**config.mk**
```make
export PLATFORM = ihp-sg13g2
export DESIGN_NAME = lcd_status_driver
export DESIGN_NICKNAME = d
export VERILOG_FILES = /design/src/rtl/lcd_pkg.sv /design/src/rtl/lcd_byte_writer.sv /design/src/rtl/lcd_status_driver.sv
export SDC_FILE = /design/constraint.sdc
export NUM_CORES = 1
export LEC_CHECK = 0
export ABC_AREA = 1
export BUFFER_PORTS_ARGS = -buffer_cell sg13g2_buf_2
export CAP_MARGIN = 5
export CORE_ASPECT_RATIO = 2
export CORE_MARGIN = 20
export CORE_UTILIZATION = 50
export DETAILED_ROUTE_END_ITERATION = 10
export PLACE_DENSITY = 0.73
export RECOVER_POWER = 25
export SLEW_MARGIN = 20
export SYNTH_ARGS = -nofsm -noshare
export SYNTH_HDL_FRONTEND = slang
export SYNTH_SLANG_ARGS = --single-unit
```
**constraint.sdc**
```tcl
create_clock -name clock -period 4.8 [get_ports clock]
set_input_delay 0.96 -clock clock [delete_from_list [all_inputs] [get_ports clock]]
set_output_delay 0.96 -clock clock [all_outputs]
set_load 0.01 [all_outputs]
```
**src/rtl/lcd_pkg.sv**
```systemverilog
// ============================================================================
// Module : lcd_pkg
// Brief  : Shared HD44780 command/ASCII constants, top FSM state and snapshot
//          type for lcd_status_driver. Optional macro: LCD_OK_LINE_EN.
// Rev    : 1.0
// ============================================================================
`default_nettype none

package lcd_pkg;

  localparam logic [7:0] LCD_FUNC_SET = 8'h38;
  localparam logic [7:0] LCD_DISP_ON  = 8'h0C;
  localparam logic [7:0] LCD_CLEAR    = 8'h01;
  localparam logic [7:0] LCD_ENTRY    = 8'h06;
  localparam logic [7:0] LCD_LINE1    = 8'h80;
  localparam logic [7:0] LCD_LINE2    = 8'hC0;

  localparam logic [7:0] ASC_0     = 8'h30;
  localparam logic [7:0] ASC_V     = 8'h56;
  localparam logic [7:0] ASC_T     = 8'h54;
  localparam logic [7:0] ASC_M     = 8'h4D;
  localparam logic [7:0] ASC_O     = 8'h4F;
  localparam logic [7:0] ASC_F     = 8'h46;
  localparam logic [7:0] ASC_K     = 8'h4B;
  localparam logic [7:0] ASC_COLON = 8'h3A;
  localparam logic [7:0] ASC_SPACE = 8'h20;

  typedef enum logic [1:0] {
    ST_RESET_WAIT = 2'd0,
    ST_INIT       = 2'd1,
    ST_IDLE       = 2'd2,
    ST_WRITE      = 2'd3
  } lcd_state_e;

  typedef struct packed {
    logic       on;
    logic [1:0] vel;
    logic [2:0] t;
    logic [2:0] m;
`ifdef LCD_OK_LINE_EN
    logic [2:0] ok;
`endif
  } lcd_snap_t;

  function automatic logic [7:0] lcd_digit(input logic [2:0] x);
    return ASC_0 + {5'd0, x};
  endfunction

endpackage

`default_nettype wire

```
**src/rtl/lcd_byte_writer.sv**
```systemverilog
// ============================================================================
// Module : lcd_byte_writer
// Brief  : One-byte HD44780 write sequencer: SETUP, PULSE (e high), HOLD.
// Rev    : 1.0
// ============================================================================
`default_nettype none

module lcd_byte_writer #(
  parameter int unsigned ENABLE_CYCLES = 12,
  parameter int unsigned SETTLE_CYCLES = 2000,
  parameter int unsigned CLEAR_CYCLES  = 82000
) (
  input  logic       clock,
  input  logic       reset,
  input  logic       start,
  input  logic       rs_in,
  input  logic [7:0] data_in,
  input  logic       long_wait,
  output logic       done,
  output logic       lcd_rs,
  output logic       lcd_e,
  output logic [7:0] lcd_data
);

  localparam int unsigned MAX_A = (ENABLE_CYCLES > SETTLE_CYCLES) ? ENABLE_CYCLES : SETTLE_CYCLES;
  localparam int unsigned MAX_C = (MAX_A > CLEAR_CYCLES) ? MAX_A : CLEAR_CYCLES;
  localparam int unsigned CW    = $clog2(MAX_C + 1);

  typedef enum logic [1:0] {
    BW_IDLE  = 2'd0,
    BW_SETUP = 2'd1,
    BW_PULSE = 2'd2,
    BW_HOLD  = 2'd3
  } bw_state_e;

  bw_state_e     state_q, state_d;
  logic [CW-1:0] cnt_q, cnt_d;
  logic          rs_q, rs_d;
  logic [7:0]    data_q, data_d;
  logic          long_q, long_d;
  logic [CW-1:0] hold_lim;

  assign hold_lim = long_q ? CW'(CLEAR_CYCLES - 1) : CW'(SETTLE_CYCLES - 1);

  always_ff @(posedge clock or posedge reset) begin
    if (reset) begin
      state_q <= BW_IDLE;
      cnt_q   <= '0;
      rs_q    <= 1'b0;
      data_q  <= 8'h00;
      long_q  <= 1'b0;
    end else begin
      state_q <= state_d;
      cnt_q   <= cnt_d;
      rs_q    <= rs_d;
      data_q  <= data_d;
      long_q  <= long_d;
    end
  end

  always_comb begin
    state_d = state_q;
    cnt_d   = cnt_q;
    rs_d    = rs_q;
    data_d  = data_q;
    long_d  = long_q;
    done    = 1'b0;
    case (state_q)
      BW_SETUP: begin
        state_d = BW_PULSE;
        cnt_d   = '0;
      end
      BW_PULSE: begin
        if (cnt_q == CW'(ENABLE_CYCLES - 1)) begin
          state_d = BW_HOLD;
          cnt_d   = '0;
        end else begin
          cnt_d = cnt_q + 1'b1;
        end
      end
      BW_HOLD: begin
        if (cnt_q == hold_lim) begin
          done    = 1'b1;
          state_d = BW_IDLE;
          cnt_d   = '0;
        end else begin
          cnt_d = cnt_q + 1'b1;
        end
      end
      default: ;
    endcase
    // A start in the last HOLD cycle chains straight into the next SETUP.
    if (start) begin
      state_d = BW_SETUP;
      cnt_d   = '0;
      rs_d    = rs_in;
      data_d  = data_in;
      long_d  = long_wait;
    end
  end

  assign lcd_e    = (state_q == BW_PULSE);
  assign lcd_rs   = rs_q;
  assign lcd_data = data_q;

endmodule

`default_nettype wire

```
**src/rtl/lcd_status_driver.sv**
```systemverilog
// ============================================================================
// Module : lcd_status_driver
// Brief  : HD44780 init + line-1 status rewrite on change. Optional macro
//          LCD_OK_LINE_EN adds a line-2 sensor status ("OK:xyz").
// Rev    : 1.0
// ============================================================================
`default_nettype none

module lcd_status_driver
  import lcd_pkg::*;
#(
  parameter int unsigned INIT_CYCLES   = 750000,
  parameter int unsigned ENABLE_CYCLES = 12,
  parameter int unsigned SETTLE_CYCLES = 2000,
  parameter int unsigned CLEAR_CYCLES  = 82000
) (
  input  logic       clock,
  input  logic       reset,
  input  logic       ON,
  input  logic [1:0] Vel,
  input  logic [2:0] T,
  input  logic [2:0] M,
  input  logic [2:0] Ok,
  output logic       lcd_rs,
  output logic       lcd_rw,
  output logic       lcd_e,
  output logic [7:0] lcd_data,
  output logic       busy
);

  localparam int unsigned CNT_W       = $clog2(INIT_CYCLES + 1);
  localparam logic [4:0]  INIT_BYTES  = 5'd4;
`ifdef LCD_OK_LINE_EN
  localparam logic [4:0]  WRITE_BYTES = 5'd18;
`else
  localparam logic [4:0]  WRITE_BYTES = 5'd9;
`endif

  lcd_state_e       state_q, state_d;
  logic [CNT_W-1:0] cnt_q, cnt_d;
  logic [4:0]       idx_q, idx_d;
  lcd_snap_t        snap_q, snap_d, live;
  logic             invalid_q, invalid_d;
  logic             bw_start, bw_rs, bw_done;
  logic [7:0]       bw_data;

  always_comb begin
    live     = '0;
    live.on  = ON;
    live.vel = Vel;
    live.t   = T;
    live.m   = M;
`ifdef LCD_OK_LINE_EN
    live.ok  = Ok;
`endif
  end

`ifndef LCD_OK_LINE_EN
  logic unused_ok;
  assign unused_ok = ^Ok;
`endif

  function automatic logic [7:0] init_byte(input logic [4:0] idx);
    case (idx)
      5'd1:    return LCD_DISP_ON;
      5'd2:    return LCD_CLEAR;
      5'd3:    return LCD_ENTRY;
      default: return LCD_FUNC_SET;
    endcase
  endfunction

  // Byte idx of a WRITE as {rs, data}; idx 0 (line-1 address) is issued from IDLE.
  function automatic logic [8:0] write_byte(input lcd_snap_t s, input logic [4:0] idx);
    logic [8:0] b;
    b = {1'b1, ASC_SPACE};
    case (idx)
      5'd1:  b[7:0] = s.on ? ASC_V : ASC_O;
      5'd2:  b[7:0] = s.on ? lcd_digit({1'b0, s.vel}) : ASC_F;
      5'd3:  b[7:0] = s.on ? ASC_SPACE : ASC_F;
      5'd4:  b[7:0] = s.on ? ASC_T : ASC_SPACE;
      5'd5:  b[7:0] = s.on ? lcd_digit(s.t) : ASC_SPACE;
      5'd7:  b[7:0] = s.on ? ASC_M : ASC_SPACE;
      5'd8:  b[7:0] = s.on ? lcd_digit(s.m) : ASC_SPACE;
`ifdef LCD_OK_LINE_EN
      5'd9:  b      = {1'b0, LCD_LINE2};
      5'd10: b[7:0] = ASC_O;
      5'd11: b[7:0] = ASC_K;
      5'd12: b[7:0] = ASC_COLON;
      5'd13: b[7:0] = lcd_digit({2'b00, s.ok[2]});
      5'd14: b[7:0] = lcd_digit({2'b00, s.ok[1]});
      5'd15: b[7:0] = lcd_digit({2'b00, s.ok[0]});
`endif
      default: ;
    endcase
    return b;
  endfunction

  always_ff @(posedge clock or posedge reset) begin
    if (reset) begin
      state_q   <= ST_RESET_WAIT;
      cnt_q     <= '0;
      idx_q     <= 5'd0;
      snap_q    <= '0;
      invalid_q <= 1'b1;
    end else begin
      state_q   <= state_d;
      cnt_q     <= cnt_d;
      idx_q     <= idx_d;
      snap_q    <= snap_d;
      invalid_q <= invalid_d;
    end
  end

  always_comb begin
    state_d   = state_q;
    cnt_d     = cnt_q;
    idx_d     = idx_q;
    snap_d    = snap_q;
    invalid_d = invalid_q;
    bw_start  = 1'b0;
    bw_rs     = 1'b0;
    bw_data   = 8'h00;
    case (state_q)
      ST_RESET_WAIT: begin
        if (cnt_q == CNT_W'(INIT_CYCLES - 1)) begin
          cnt_d    = '0;
          state_d  = ST_INIT;
          bw_start = 1'b1;
          bw_data  = LCD_FUNC_SET;
          idx_d    = 5'd1;
        end else begin
          cnt_d = cnt_q + 1'b1;
        end
      end
      ST_INIT: begin
        if (bw_done) begin
          if (idx_q == INIT_BYTES) begin
            state_d   = ST_IDLE;
            invalid_d = 1'b1;
            idx_d     = 5'd0;
          end else begin
            bw_start = 1'b1;
            bw_data  = init_byte(idx_q);
            idx_d    = idx_q + 5'd1;
          end
        end
      end
      ST_IDLE: begin
        if (invalid_q || (live != snap_q)) begin
          snap_d    = live;
          invalid_d = 1'b0;
          bw_start  = 1'b1;
          bw_data   = LCD_LINE1;
          idx_d     = 5'd1;
          state_d   = ST_WRITE;
        end
      end
      ST_WRITE: begin
        if (bw_done) begin
          if (idx_q == WRITE_BYTES) begin
            state_d = ST_IDLE;
            idx_d   = 5'd0;
          end else begin
            bw_start         = 1'b1;
            {bw_rs, bw_data} = write_byte(snap_q, idx_q);
            idx_d            = idx_q + 5'd1;
          end
        end
      end
      default: ;
    endcase
  end

  lcd_byte_writer #(
    .ENABLE_CYCLES (ENABLE_CYCLES),
    .SETTLE_CYCLES (SETTLE_CYCLES),
    .CLEAR_CYCLES  (CLEAR_CYCLES)
  ) u_writer (
    .clock     (clock),
    .reset     (reset),
    .start     (bw_start),
    .rs_in     (bw_rs),
    .data_in   (bw_data),
    .long_wait (!bw_rs && (bw_data == LCD_CLEAR)),
    .done      (bw_done),
    .lcd_rs    (lcd_rs),
    .lcd_e     (lcd_e),
    .lcd_data  (lcd_data)
  );

  assign lcd_rw = 1'b0;
  assign busy   = (state_q != ST_IDLE);

endmodule

`default_nettype wire

```
# Word level (Yosys, flattened, before mapping)
# Index checks and enable logic that the tools add are counted.
[classes]
muxes = 54
eq_ne = 28
addsub = 6
n_reduce_logical = 11
[ops]
columns = ["op", "count"]
rows = [
  ["two-way mux 17 bit", 4],
  ["two-way mux 7 bit", 8],
  ["one-hot mux 17 bit (3 select lines)", 1],
  ["one-hot mux 7 bit (7 select lines)", 1],
  ["two-way mux 5 bit", 7],
  ["one-hot mux 8 bit (4 select lines)", 1],
  ["adder 20 x 1 -> 20 bit, second input constant", 1],
  ["equality test 20 bit, second input constant", 1],
  ["two-way mux 20 bit", 1],
  ["one-hot mux 5 bit (4 select lines)", 1],
  ["two-way mux 2 bit", 9],
  ["two-way mux 6 bit", 3],
  ["one-hot mux 6 bit (3 select lines)", 1],
  ["adder 17 x 1 -> 17 bit, second input constant", 1],
  ["equality test 17 bit", 1],
  ["equality test 17 x 4 -> 1 bit, second input constant", 1],
  ["equality test 5 x 3 -> 1 bit, second input constant", 3],
  ["adder 6 x 3 -> 7 bit, first input constant", 2],
  ["inequality test 2 bit, second input constant", 7],
  ["two-way mux 1 bit", 12],
  ["equality test 5 x 2 -> 1 bit, second input constant", 2],
  ["equality test 5 x 4 -> 1 bit, second input constant", 2],
  ["inequality test 9 bit", 1],
  ["equality test 2 bit, second input constant", 4],
  ["22 further kinds", 24],
]
[totals]
ff_bits = 66
input_bits = 14

# Longest topological paths before layout
# Gate-level depths: netlist of run 1.
[depth]
word_depth = 8
ltp_mapped = 16

# By module
# Synthesis of run 1 repeated with hierarchy kept, for this count alone.
[hier_totals]
hier_cells = 467
hier_area_um2 = 6733.0
[modules_own_cells]
columns = ["mod", "area_each_um2", "cells_per_inst", "seq_area_each_um2", "instances"]
rows = [
  ["lcd_status_driver", 4033.3, 299, 1812.6, 1],
  ["lcd_byte_writer", 2699.8, 168, 1420.7, 1],
]

# Worst setup path after synthesis of run 1
# No wires, ideal clock.
[synth_timing]
kind = "input to register"
from = "input port M[0]"
to = "register u_writer.cnt_q[4]"
n_path_buf = 3
path_slack_ps = 2573
arrival_ps = 2100
t_required_ps = 4673
setup_time_ps = 127
cell_stages = 15
path_cell_list = "inv_1 nor2_1 nor2_1 nand2_1 nor2_1 nand3_1 nand2_1 buf_4 nor2b_2 nand2_2 buf_8 nor3_2 buf_8 nand2_1 o21ai_1"
[synth_via]
elab_chain_len = 5
word_cells_on_any_way = 6
[synth_rtl]
columns = ["element", "line_no", "source"]
rows = [
  ["from (decl)", "lcd_status_driver.sv:22", "input logic [2:0] M,"],
  ["inequality test 9 bit *", "lcd_status_driver.sv:149", "if (invalid_q || (live != snap_q)) begin"],
  ["logical OR 1 bit *", "lcd_status_driver.sv:149", ""],
  ["two-way mux 1 bit *", "lcd_status_driver.sv:149", ""],
  ["one-hot mux 1 bit (4 select lines) *", "lcd_status_driver.sv:123", "case (state_q)"],
  ["nonzero test 4 bit (no line) / two-way mux 17 bit (equally long branches)", "n/a", ""],
  ["to (signal assigned)", "lcd_byte_writer.sv:54", "cnt_q <= cnt_d;"],
  ["to (decl)", "lcd_byte_writer.sv:37", "logic [CW-1:0] cnt_q, cnt_d;"],
]
# Every way passes the cells marked *; elsewhere a longest branch is shown, timed or not.
# A chain may end at the register's enable or synchronous reset.

# Worst setup path after layout of run 1
[layout_timing]
from = "input port M[0]"
to = "register u_writer.cnt_q[8]"
# The elaborated chain is that of the path after synthesis.

==> impl_metrics.ini, run 1 <==
[routing]
post_drt_wl_per_cell_um = 21.2
totalWireLength_um = 11300
drc = 0
drtIter0Drc = 188
drtPass1Iterations = 4
wl_metal3_um = 3910
wl_metal2_um = 6890
via_per_inst = 6.01
top_layer = Metal5
ant_nets = 0
vias = 3208
route.metal4.wl_um = 500

[clock_network]
clkSinkCount = 66
clk_latency_ns = 0.29
h-tree-depth = 4
postCtsSetupBuffers = 0
postCtsResizedCells = 0
cts.path.max_buffers = 2
cts_root_buffer = buf_8
cts_buffers = 17
clk_pin_slew_ns = 0.03
postCtsHoldBufs = 0
cts_tree = done

[critical_path]
cp.depth = 15
rrSetupSlack_ns = 2.87
cp_cell_sequence = buf_2 > inv_1 > nor2_1 > nor2_1 > nand2_1 > nor2_1 > nand3_1 > nand2_1 > nor2b_2 > nand2_2 > nor3_2 > buf_1 > buf_1 > nand2_1 > o21ai_1
cpPeakStageDelay_ns = 0.19
rr_endpoint = cnt_q[17]
critPathKind = in -> reg
r2r_start = state_q[0]
crit_path_end_kind = register
cp-endpoint = u_writer.cnt_q[8]
setup.worst_path.start_class = input port
path_delay_family = simple AND/OR/NAND/NOR gates
critPathBufInv = 4
cp.required_ns = 4.96
crit_fanout = 7
worst_r2r_path_depth = 10
crit_start = M[0]
crit_arrival_ns = 2.52
cp_slowest_cell = buf_1

[yosys]
syn_nets = 492
seq_area_frac_synth_pct = 47.7
syn_area_mm2 = 0.00678
avgSynthCellArea_um2 = 14.2
synth.distinct_cells = 31
synth_seq_cells = 66
yosys.area.top_type = dfrbpq_1
synthTopCellsByArea = dfrbpq_1, nand2_1, nor2_1
synth_top_area_share_pct = 47.7
ys_warn_count = 1
synth-main-ff-cell = dfrbpq_1
synthCells = 478

[final_layout]
syn2layout_area_growth_pct = 14.3
finalInstanceArea_mm2 = 0.00775
nFillCells = 725
final_nets = 536
diodes = 0
layout-drive-gt1-share_pct = 10.1

[floorplanning]
io_pins = 26
rows = 42
taps = 0
die_h_um = 205
start_util_pct = 52.0
die_area_mm2 = 0.0250
die_w_um = 122
core_mm2 = 0.0130

[global_routing]
grt_pass1_vias = 3090
antenna_found_initial = 0
grt_pass1_wl_um = 18800
gr-usage-all-layers_pct = 6.69
grt_start_max_net_pins = 17
overflow = 0

[worst_hold_path]
hold_path_class = reg -> reg

[sta]
tightestPinTransition_ns = 0.348
clock_skew_ns = 0.00332
slew_viol_final = 0
setup_viol = 0
rsz0062_at_grt = no
max_slew_margin_pct = 86.1
max_freq_ghz = 0.424
drv_fanout = 1
period_share_pct = 49.1
period_needed_ns = 2.36
setup_tns_ns = 0
report.final.hold_viol_count = 0

[placement]
placed_area_mm2 = 0.00694
numPortBuffers = 21
hpwl_um = 9010
place.gp.congestion = 0.510

[power]
peakVddDrop_mv = 1.98
p_leak_nw = 370
p_per_area_mw_per_mm2 = 211

[outcome]
violations = max-fanout violations
status = complete, but fails checks

[flow_run]
maxCapViolations = 0
-- logic make-up (layout without fill, tap and decap cells) --
| logic type | after synthesis | count (layout) | synth area share [%] |
|---|---|---|---|
| buf+inv | 82 | 138 | 7.87 |
| compound gates | 54 | 54 | 7.44 |
| flops | 66 | 66 | 47.7 |
| simple gates | 248 | 248 | 30.9 |
| xor+xnor | 23 | 23 | 4.92 |
| mux | 4 | 4 | 1.07 |
| other cells | 1 | 1 | 0.107 |
-- power breakdown --
| part | total [W] | switching (W) | internal, W |
|---|---|---|---|
| Sequential | 0.000816 | 0.0000281 | 0.000788 |
| Combinational | 0.000117 | 0.0000652 | 0.0000521 |
| Clock | 0.000705 | 0.000199 | 0.000506 |
-- state kept, by name, indices dropped and copies added (netlist names) --
name / cells
u_writer.cnt_q: 17
invalid_q: 1
state_q: 2
idx_q: 5
u_writer.long_q: 1
cnt_q: 20
snap_q: 9
u_writer.state_q: 2
u_writer.lcd_data: 8
u_writer.lcd_rs: 1
-- through the flow --
step / util (%) / instances / total power (W) / hold WS (ns) / setup WS [ns]
floorplan: - / 478 / 0.000911 / 0.262 / 2.48
global placement: 53.3 / 503 / 0.000933 / 0.271 / 2.16
detailed placement: 53.3 / 503 / 0.000939 / 0.282 / 2.13
CTS: 59.6 / 534 / 0.00165 / 0.290 / 2.44
global route: 59.5 / 534 / 0.00169 / 0.297 / 2.24
finish: 59.5 / 534 / 0.00164 / 0.285 / 2.44
-- worst min-delay path, delay by kind of cell, from the launching register on --
kind             cells  cell delay, ns
AO/OA/AOI/OAI        1            0.05
flip-flops           1            0.17
AND/OR/NAND/NOR      1            0.03
-- worst min-delay path by stage --
stage | endpoint | cells after the start | start | slack (ns)
final | cnt_q[3] | 2 | cnt_q[3] | 0.29
after global routing | cnt_q[3] | 2 | cnt_q[3] | 0.30
after CTS | cnt_q[3] | 2 | cnt_q[3] | 0.29
after detailed placement | cnt_q[3] | 2 | cnt_q[3] | 0.28
after global placement | cnt_q[3] | 2 | cnt_q[3] | 0.27
after floorplan | cnt_q[3] | 2 | cnt_q[3] | 0.26
-- area by class of cell --
cell class | instances | area (um^2) | area share (%)
clock buffer | 17 | 749 | 9.67
clock inverter | 14 | 76.2 | 0.983
inverter | 68 | 374 | 4.82
multi-input combinational | 329 | 2990 | 38.6
sequential | 66 | 3230 | 41.7
tie | 1 | 7.26 | 0.0936
timing repair buffer | 39 | 321 | 4.14
-- synth_stat cells, types with 6 or more instances --
cell type  instances
nor3_1            23
nor2_1            56
xnor2_1           17
nor2b_1            9
a21oi_1           11
a22oi_1            6
nand4_1            8
xor2_1             6
inv_1             65
dfrbpq_1          66
nand2_1           88
o21ai_1           36
nand2_2            6
nand3_1           29
nor4_1             6
-- layout by cell type (no fill, tap or decap), drive strengths merged --
master and n:
nor4 6, a21o 1, a22oi 6, inv 82
nand3b 5, dfrbpq 66, nand2b 3, and3 1
xor2 6, o21ai 36, xnor2 17, nor3 28
nand2 94, a21oi 11, or2 1, mux2 4
nand3 29, nor2b 10, nand4 8, tielo 1
buf 56, nor2 60, and2 3
-- metal layers --
metal,up-vias,GRT usage [%]
Metal5,-,0
Metal4,2,0.0549
Metal3,88,8.40
Metal2,1427,19.3
Metal1,1691,-
No activity file was read; power rests on OpenSTA's default activity.
==> run 2: changes to the inputs <==
--- a/config.mk
+++ b/config.mk
@@ -5,14 +5,14 @@
 export SDC_FILE = /design/constraint.sdc
 export NUM_CORES = 1
 export LEC_CHECK = 0
-export ABC_AREA = 1
+export ABC_AREA = 0
 export BUFFER_PORTS_ARGS = -buffer_cell sg13g2_buf_2
 export CAP_MARGIN = 5
 export CORE_ASPECT_RATIO = 2
 export CORE_MARGIN = 20
 export CORE_UTILIZATION = 50
 export DETAILED_ROUTE_END_ITERATION = 10
-export PLACE_DENSITY = 0.73
+export PLACE_DENSITY = 0.72
 export RECOVER_POWER = 25
 export SLEW_MARGIN = 20
 export SYNTH_ARGS = -nofsm -noshare
==> constraint.sdc (replaced) <==
create_clock -name clock -period 2.3 [get_ports clock]
set_input_delay 0.46 -clock clock [delete_from_list [all_inputs] [get_ports clock]]
set_output_delay 0.46 -clock clock [all_outputs]
set_load 0.01 [all_outputs]
==> run 2 against run 1 <==
  * The run still ends with max-fanout violations unresolved
  * Critical path type is now reg -> reg
  * Global-route usage increased by 0.47 points
  * Non-clock buffer count increased by 22
  * Register-to-register slack got worse by 2.3 ns
  * Final cell count decreased by 4.9%
  * Cell area increased by 4.7%
  * Area after synthesis increased by 7.7%
  * Largest power group unchanged
  * Via count increased by 6.4%
  * Synthesized cell count decreased by 5.6%
  * Critical path depth decreased by 9
  * Clock-buffer cell count unchanged
  * Flip-flop and latch count unchanged
  * Sequential power increased by 86%
==> impl_metrics.ini, run 2 <==
[sta]
setup_tns_ns = 0
clock_skew_ns = 0.00630
setup_viol = 0
period_share_pct = 76.4
rsz0062_at_grt = no
tightestPinTransition_ns = 0.445
max_freq_ghz = 0.569
drv_fanout = 1
period_needed_ns = 1.76
max_slew_margin_pct = 82.3
slew_viol_final = 0
report.final.hold_viol_count = 0
worst_slack_ns = 0.542

[routing]
post_drt_wl_per_cell_um = 25.3
drc = 0
drtIter0Drc = 294
wl_metal3_um = 4330
totalWireLength_um = 12900
drtPass1Iterations = 5
wl_metal2_um = 7720
via_per_inst = 6.72
route.metal4.wl_um = 827
ant_nets = 0
vias = 3412

[yosys]
yosys.area.top_type = dfrbpq_1
synth_seq_cells = 66
synth.area.mux_share_pct = 2.24
synthTopCellsByArea = dfrbpq_1, o21ai_1, xnor2_1
synthCells = 451
avgSynthCellArea_um2 = 16.2
synth-compound-area-share_pct = 11.3
synthSimpleGateAreaFrac_pct = 26.2
syn_area_mm2 = 0.00730
syn_nets = 465
synth_xor_area_share_pct = 7.16
yosysMostFrequentCell = dfrbpq_1
ys_warn_count = 1
seq_area_frac_synth_pct = 44.3
synth_top_area_share_pct = 44.3
synth_comb_area_leader = simple AND/OR/NAND/NOR gates
synth-main-ff-cell = dfrbpq_1
ys_top_cells_by_count = dfrbpq_1, nand2_1, o21ai_1
synth.distinct_cells = 38

[power]
clkPwrFrac_pct = 48.7
p_leak_nw = 423
switching_share_pct = 14.7
p_int_w = 0.00259
combPwrFrac_pct = 1.2
p_per_area_mw_per_mm2 = 374
power.total_w = 0.00303
peakVddDrop_mv = 4.40
netSwitchingPower_w = 0.000445
seqPwrFrac_pct = 50.1

[clock_network]
postCtsResizedCells = 0
clk_latency_ns = 0.30
cts_root_buffer = buf_8
cts_buffers = 17
clk_pin_slew_ns = 0.03
h-tree-depth = 4
postCtsSetupBuffers = 0
postCtsHoldBufs = 0
cts_tree = done
clkSinkCount = 66
cts.path.max_buffers = 2

[floorplanning]
io_pins = 26
die_w_um = 125
die_h_um = 211
core_mm2 = 0.0141
die_area_mm2 = 0.0265
rows = 44
start_util_pct = 51.7
taps = 0

[final_layout]
largest_reg_flops = 20
layout-drive-gt1-share_pct = 10.8
post-route-util_pct = 57.4
layout_common_cells = dfrbpq_1, nand2_1, o21ai_1, buf_1, inv_1
syn2layout_area_growth_pct = 11.1
final_cells = 508
regMostFlops = cnt_q
final_common_cell = dfrbpq_1
diodes = 0
final_nets = 510
reg_top3 = cnt_q: 20 flops, u_writer.cnt_q: 17 flops, snap_q: 9 flops

[global_routing]
overflow = 0
grt_pass1_wl_um = 21100
antenna_found_initial = 0
grt_start_max_net_pins = 17
grt_pass1_vias = 3250
gr-usage-all-layers_pct = 7.16

[outcome]
violations = max-fanout violations
status = complete, but fails checks

[critical_path]
setup.worst_path.start_class = register
worst_r2r_path_depth = 6
r2r_start = state_q[1]
critPathKind = reg -> reg
crit_path_end_kind = register
crit_arrival_ns = 1.93
rr_endpoint = cnt_q[19]
rrSetupSlack_ns = 0.54
cp.required_ns = 2.47
crit_fanout = 8

[worst_hold_path]
min_to = u_writer.lcd_data[0]
hold_start = u_writer.lcd_data[0]
min_delay_path_depth = 2
hold_path_class = reg -> reg

[placement]
numPortBuffers = 21
place.gp.congestion = 0.504
hpwl_um = 9970
post-place-ws_ns = 0.315
dpl.cell_count = 477

[flow_run]
maxCapViolations = 0
[run 2: changes by cell type after synthesis, sizes merged, moves of 12 or more]
cell	before	now
a21oi	11	23
buf	14	35
inv	68	23
nand2	94	41
nor2	60	28
nor3	28	12
[run 2: critical path, cell delays in order (launching register included)]
cell      delay (ns)
dfrbpq_1        0.26
nor2_1          0.26
nand4_1         0.39
nor4_2          0.33
nand4_1         0.19
xor2_1          0.13
nor2_1          0.06
[run 2: metal layers]
layer,vias up,part of all wire (%),GRT usage [%]
Metal4,0,6.4,0.175
Metal1,1730,-,-
Metal3,134,34,8.26
Metal2,1548,60,21.9
Metal5,-,0,0
[run 2: per-stage QoR]
stage / hold slack (ns) / instance area (um^2)
6_report: 0.301 / 8110
5_1_grt: 0.313 / 8110
4_1_cts: 0.302 / 8120
3_5_place_dp: 0.294 / 7290
3_3_place_gp: 0.280 / 7290
2_1_floorplan: 0.269 / 7300
[run 2: power groups by stage]
stage                     registers [W]   logic, W  clock network [W]
final                           0.00152  0.0000364            0.00148
after global routing            0.00152  0.0000405            0.00155
after CTS                       0.00152  0.0000369            0.00150
after detailed placement        0.00153  0.0000367                  0
after global placement          0.00153  0.0000355                  0
after floorplan                 0.00153  0.0000198                  0
[run 2: worst max-delay path by stage]
stage	start	endpoint	slack, ns
after CTS	state_q[0]	busy	0.52
after global routing	state_q[1]	cnt_q[19]	0.37
after floorplan	reset	cnt_q[0]	0.48
final	state_q[1]	cnt_q[19]	0.54
after detailed placement	Vel[0]	u_writer.cnt_q[15]	0.31
after global placement	Vel[0]	u_writer.lcd_data[1]	0.31
[run 2: kinds of logic after synthesis]
kind of cell / count (synthesis)
AO/OA/AOI/OAI: 83
XOR/XNOR: 36
buffers and inverters: 58
flip-flops: 66
multiplexers: 9
other: 1
AND/OR/NAND/NOR: 198
[run 2: cell type report]
type	instances	area, um^2
timing repair buffer	61	499
inverter	23	125
tie	1	7.26
fill	768	6020
clock inverter	14	76.2
multi-input combinational	326	3420
sequential	66	3230
clock buffer	17	749
